`src/rtl/multicycle_ctrl.sv`:
```
// multicycle_ctrl: multi-cycle control sequencer for the RISC-V datapath.
// Steps each instruction through FETCH, DECODE, EXECUTE, (MEM), WB and
// handshakes with the shared memory port via mem_req/mem_ready.
// Optional feature macro: MCTRL_INSTRET_EN adds a 32-bit retired-instruction
// counter on port instret.
module multicycle_ctrl #(
  parameter logic [2:0] RESET_STATE = 3'd0
) (
  input  logic        clk,
  input  logic        rst,
  input  logic [6:0]  opcode_out_d,
  input  logic        branch_taken,
  input  logic        mem_ready,
  output logic        pc_we,
  output logic [1:0]  pc_sel,
  output logic        ir_we,
  output logic        reg_we,
  output logic [1:0]  wb_sel,
  output logic        mem_req,
  output logic        mem_we,
  output logic [1:0]  U_control,
  output logic        illegal,
  output logic [2:0]  state
`ifdef MCTRL_INSTRET_EN
  ,
  output logic [31:0] instret
`endif
);

  typedef enum logic [2:0] {
    S_FETCH  = 3'd0,
    S_DECODE = 3'd1,
    S_EXEC   = 3'd2,
    S_MEM    = 3'd3,
    S_WB     = 3'd4,
    S_TRAP   = 3'd5
  } state_t;

  typedef enum logic [3:0] {
    C_R, C_I, C_LOAD, C_STORE, C_BRANCH, C_JAL,
    C_JALR, C_LUI, C_AUIPC, C_SYSTEM, C_ILLEGAL
  } cls_t;

  localparam logic [6:0] OP_R      = 7'b0110011;
  localparam logic [6:0] OP_I      = 7'b0010011;
  localparam logic [6:0] OP_LOAD   = 7'b0000011;
  localparam logic [6:0] OP_STORE  = 7'b0100011;
  localparam logic [6:0] OP_BRANCH = 7'b1100011;
  localparam logic [6:0] OP_JAL    = 7'b1101111;
  localparam logic [6:0] OP_JALR   = 7'b1100111;
  localparam logic [6:0] OP_LUI    = 7'b0110111;
  localparam logic [6:0] OP_AUIPC  = 7'b0010111;
  localparam logic [6:0] OP_SYSTEM = 7'b1110011;

  state_t state_q;
  cls_t   cls_q;      // class of the instruction in flight, held from DECODE exit
  cls_t   dec_cls;    // class of the opcode currently presented
  logic   taken_q;    // branch outcome captured in EXECUTE
  logic   illegal_q;
  logic [1:0] u_sel;

  // Classify the incoming opcode; anything unlisted is illegal.
  always_comb begin
    dec_cls = C_ILLEGAL;
    case (opcode_out_d)
      OP_R:      dec_cls = C_R;
      OP_I:      dec_cls = C_I;
      OP_LOAD:   dec_cls = C_LOAD;
      OP_STORE:  dec_cls = C_STORE;
      OP_BRANCH: dec_cls = C_BRANCH;
      OP_JAL:    dec_cls = C_JAL;
      OP_JALR:   dec_cls = C_JALR;
      OP_LUI:    dec_cls = C_LUI;
      OP_AUIPC:  dec_cls = C_AUIPC;
      OP_SYSTEM: dec_cls = C_SYSTEM;
      default:   dec_cls = C_ILLEGAL;
    endcase
  end

  // Sequencer: state, latched class, latched branch outcome, sticky trap flag.
  always_ff @(posedge clk or posedge rst) begin
    if (rst) begin
      state_q   <= state_t'(RESET_STATE);
      cls_q     <= C_SYSTEM;
      taken_q   <= 1'b0;
      illegal_q <= 1'b0;
    end else begin
      case (state_q)
        S_FETCH: begin
          if (mem_ready) state_q <= S_DECODE;
        end
        S_DECODE: begin
          cls_q <= dec_cls;
          if (dec_cls == C_ILLEGAL) begin
            state_q   <= S_TRAP;
            illegal_q <= 1'b1;
          end else begin
            state_q <= S_EXEC;
          end
        end
        S_EXEC: begin
          taken_q <= branch_taken;
          if (cls_q == C_LOAD || cls_q == C_STORE) state_q <= S_MEM;
          else                                     state_q <= S_WB;
        end
        S_MEM: begin
          if (mem_ready) state_q <= S_WB;
        end
        S_WB: begin
          state_q <= S_FETCH;
        end
        S_TRAP: begin
          state_q <= S_TRAP;
        end
        default: begin
          // Unused encodings fall back to a clean fetch.
          state_q <= S_FETCH;
        end
      endcase
    end
  end

  // U/J datapath select for the latched class.
  always_comb begin
    u_sel = 2'b00;
    case (cls_q)
      C_LUI:   u_sel = 2'b01;
      C_AUIPC: u_sel = 2'b10;
      C_JAL:   u_sel = 2'b11;
      default: u_sel = 2'b00;
    endcase
  end

  // Moore decode of datapath enables from the registered state and class.
  // The memory request is masked by rst so an in-flight access drops at once.
  always_comb begin
    pc_we     = 1'b0;
    pc_sel    = 2'b00;
    reg_we    = 1'b0;
    wb_sel    = 2'b00;
    mem_req   = 1'b0;
    mem_we    = 1'b0;
    U_control = 2'b00;
    case (state_q)
      S_FETCH: begin
        mem_req = 1'b1;
      end
      S_EXEC: begin
        U_control = u_sel;
      end
      S_MEM: begin
        mem_req   = 1'b1;
        mem_we    = (cls_q == C_STORE);
        U_control = u_sel;
      end
      S_WB: begin
        pc_we     = 1'b1;
        U_control = u_sel;
        reg_we    = !(cls_q == C_STORE || cls_q == C_BRANCH || cls_q == C_SYSTEM);
        if (cls_q == C_LOAD)                        wb_sel = 2'b01;
        else if (cls_q == C_JAL || cls_q == C_JALR) wb_sel = 2'b10;
        if (cls_q == C_JAL || (cls_q == C_BRANCH && taken_q)) pc_sel = 2'b01;
        else if (cls_q == C_JALR)                             pc_sel = 2'b10;
      end
      default: ;
    endcase
    if (rst) begin
      mem_req = 1'b0;
      mem_we  = 1'b0;
    end
  end

  // IR loads on the cycle fetch data returns.
  assign ir_we   = (state_q == S_FETCH) && mem_ready && !rst;
  assign illegal = illegal_q;
  assign state   = state_q;

`ifdef MCTRL_INSTRET_EN
  // Retired-instruction counter: one per WB cycle, wraps naturally.
  always_ff @(posedge clk or posedge rst) begin
    if (rst)                 instret <= 32'd0;
    else if (state_q == S_WB) instret <= instret + 32'd1;
  end
`endif

endmodule
```
`config.mk`:
```
export PLATFORM = asap7
export DESIGN_NAME = multicycle_ctrl
export DESIGN_NICKNAME = d
export VERILOG_FILES = /design/src/rtl/multicycle_ctrl.sv
export SDC_FILE = /design/constraint.sdc
export NUM_CORES = 1
export LEC_CHECK = 0
export BUFFER_PORTS_ARGS = -buffer_cell BUFx3_ASAP7_75t_R
export CORE_MARGIN = 1.5
export CORE_UTILIZATION = 55
export CORNER = TC
export CTS_CLUSTER_SIZE = 20
export DETAILED_ROUTE_END_ITERATION = 10
export PLACE_DENSITY = 0.84
export SLEW_MARGIN = 20
export SYNTH_ARGS = -nofsm -noshare
export SYNTH_HDL_FRONTEND = slang
export SYNTH_SLANG_ARGS = --single-unit
```
`constraint.sdc`:
```
# times in ps, capacitances in fF
create_clock -name clk -period 300 [get_ports clk]
set_clock_uncertainty 10 [all_clocks]
set_input_delay 0 -clock clk [delete_from_list [all_inputs] [get_ports clk]]
set_output_delay 0 -clock clk [all_outputs]
set_load 0.5 [all_outputs]
```
==> summary.txt <==
Run status
  • Status: complete, no violations

Layout
  • Fillers: 112
  • Area grow syn2layout: 29.8%
  • Antenna cells: 0
  • Share of cells above drive strength 1: 41.0%
  • Final Util: 78.2%
  • Fin area: 15.7 um^2
  • Final net count: 151

Critical path
  • Cell repeated most along the worst path: AND3x1
  • Worst-path fanout max: 7
  • CP required: 290 ps
  • Crit-path leading delay family: simple AND/OR/NAND/NOR gates
  • Startpoint Class: flop
  • Worst setup path category: reg -> out
  • WP buf/inv: 2
  • Critical path depth: 5
  • Max incr delay on CP: 90 ps
  • Critical path arrival: roughly 270 ps
  • Critical-path cell list: INVx5 -> AND3x1 -> AND3x1 -> AND3x2 -> BUFx3
  • R2R depth: 4
  • Nature of the critical path endpoint: output pin
  • Critical-path top delay cell: DFFASRHQNx1

Global route
  • Total grt overflow: 0
  • Vias in the first global route: 1,012
  • Tot GR Track Use: 5.30%
  • Largest net degree at the start of global routing: 11
  • Global-route wire length before repair: ~420 um

Pwr
  • Net switching power: 0.0200 mW
  • Lkg Pwr: about 14 nW
  • Combinational group share of total power: 22.0%
  • Net Sw Frac: 30.4%
  • Clock share of power: 39.2%
  • Design Power: 0.0656 mW
  • Power per cell area: ~4200 mW/mm^2
  • Sequential power share: 38.9%
  • Maximum VDD drop: 1.75 mV
  • Internal cell power: 0.0457 mW

Route
  • Via density: 6.11
  • DR DRC count: 0
  • Via Count: between 1k and 1.5k
  • Final ANT Viol Nets: 0
  • DRT iter0 DRCs: 3
  • WL/cell: 1.47 um
  • Pre-antenna DRT Iters: 3
  • DRT Wirelength: ~250 um

Floorplan
  • Floorplan row count: 16
  • Initial Utilization: 60.2%
  • Io pins: 26
  • Die width: between 7 and 8 um
  • Core box area: 20.1 um^2
  • Die Ht: a little under 8 um
  • Die ar.: 59.1 um^2

Placement
  • Routability cong.: 0.532
  • Area post-placement: about 15 um^2
  • Post-detailed-placement half-perimeter wirelength: 213 um
  • Number of port buffers: 25

Clocking
  • Clk sinks: 9
  • Clock latency on the worst-skew pair: between 30 and 40 ps
  • CTS Buf Count: 3
  • CTS tree: built
  • H-tree Lvls: 1
  • Worst-path clk slew: approximately 18 ps
  • Resize count post-CTS: 0
  • Longest Clk Path Bufs: 2
  • Root Driver: BUFx2

STA
  • Final setup TNS: 0 ps
  • RSZ-0062 raised after global routing: no
  • Final setup violating endpoints: 0
  • Hold Fails Final Rpt: 0
  • Max-slew violation count: 0
  • Fmax: approximately 3600 MHz
  • Final period util: between 90% and 100%
  • Hold_ws: around 3.1 ps
  • Max transition margin: 72.1%
  • Tightest Pin Transition: 89.3 ps
  • Tmin final: 278 ps

Logic synthesis
  • Syn Inst Count: 101
  • #FFs+latches synth: 9
  • Syn Area/Cell: 0.120 um^2
  • Post-synth top cells: INVx1, DFFASRHQNx1, OR3x1
  • Adder-cell area share of the yosys netlist: 0%
  • Area fraction of the dominant cell type after synthesis: 28.2%
  • Top FF cell, synth: DFFASRHQNx1
  • Compound-Gate Fraction of Synth Area: 22.0%
  • Main combinational cell family by area after synthesis: simple AND/OR/NAND/NOR gates
  • XOR/XNOR share of the synthesized area: 3.98%
  • Synth cell types: 33
  • Area fraction in and, or, nand and nor cells after synthesis: 32.6%
  • Yosys Warn Count: 1
  • Most frequent cell after synthesis: INVx1
  • Post-synthesis sequential area ratio: 28.2%
  • Async S/R FF share, synth: 100%
  • Post-Syn Area: 12.1 um^2
  • Area leader, netlist: DFFASRHQNx1
  • Largest cells by area after synthesis: DFFASRHQNx1, INVx1, OR3x1, AND3x1, AO21x1

Min path
  • Worst hold path class: in -> async

Job
  • Max-Cap Viols: 0
==> worst min-delay path: stages <==
cell and delay (ps):
BUFx2 15, BUFx3 17, BUFx2 18, INVx1 36
==> registers in the layout, indices dropped and copies added (netlist names) <==
| signal | count |
|---|---|
| taken_q | 1 |
| illegal | 1 |
| state | 3 |
| cls_q | 4 |
==> per-stage QoR <==
| stage | setup WS [ps] | std cells |
|---|---|---|
| 6_report | 21.9 | 171 |
| 3_3_place_gp | 71.9 | 162 |
| 4_1_cts | 20.6 | 171 |
| 3_5_place_dp | 66.3 | 162 |
| 2_1_floorplan | 95.7 | 109 |
| 5_1_grt | 10.8 | 171 |
==> worst paths after layout <==
path	start	endpoint	slack, ps
min reg2reg	illegal	illegal	46
min	rst	cls_q[1]	3
max	state[2]	pc_sel[1]	22
max reg2reg	state[2]	cls_q[2]	76
min in group clk	opcode_out_d[3]	cls_q[2]	4
max in group asynchronous	rst	cls_q[3]	228
==> final cells by class <==
cell class / instances / area, um^2 / area share [%]
Timing Repair Buffer: 30 / 2.55 / 16.3
Tie cell: 9 / 0.394 / 2.51
Sequential cell: 9 / 3.41 / 21.7
Tap cell: 32 / 0.933 / 5.95
Inverter: 21 / 1.04 / 6.60
Multi-Input combinational cell: 66 / 7.07 / 45.1
Clock buffer: 4 / 0.292 / 1.86
==> metal layers <==
| metal | global-route usage [%] | wire [um] | part of all wire [%] |
|---|---|---|---|
| M7 | 0 | 0 | 0 |
| M6 | 0 | 0 | 0 |
| M5 | 1.51 | 9 | 3.6 |
| M4 | 2.40 | 28 | 11 |
| M3 | 10.7 | 118 | 47 |
| M2 | 11.0 | 95 | 38 |
==> power groups by stage <==
stage / Combinational [mW] / Sequential (mW) / Clock [mW]
5_1_grt: 0.0151 / 0.0254 / 0.0281
3_3_place_gp: 0.0130 / 0.0262 / 0
4_1_cts: 0.0143 / 0.0255 / 0.0263
3_5_place_dp: 0.0132 / 0.0262 / 0
6_report: 0.0144 / 0.0255 / 0.0257
2_1_floorplan: 0.00922 / 0.0262 / 0
==> cell usage in the layout (no fill, tap or decap), drive strengths merged, types with 2 or more instances in the layout <==
cell type  Yosys  final
BUF            4     34
INV           21     21
DFFASRHQN      9      9
TIEHI          1      9
OR3            8      8
AND3           8      8
AO21           7      7
AND2           5      5
NAND2          4      4
OR4            4      4
AOI21          4      4
OR5            4      4
OAI21          3      3
AND5           3      3
XOR2           2      2
OR2            2      2
AND4           2      2
==> logic make-up after synthesis <==
group	after synthesis
compound gates	22
xor+xnor	3
buf+inv	25
flops	9
other cells	1
simple gates	41
==> repair_timing <==
item	CTS	global route
hold buffers	5	0
setup endpoints to repair	0	0
setup buffers	0	0
endpoints found under the hold margin	13	0
Note: power is estimated with default switching activity, not from simulation.
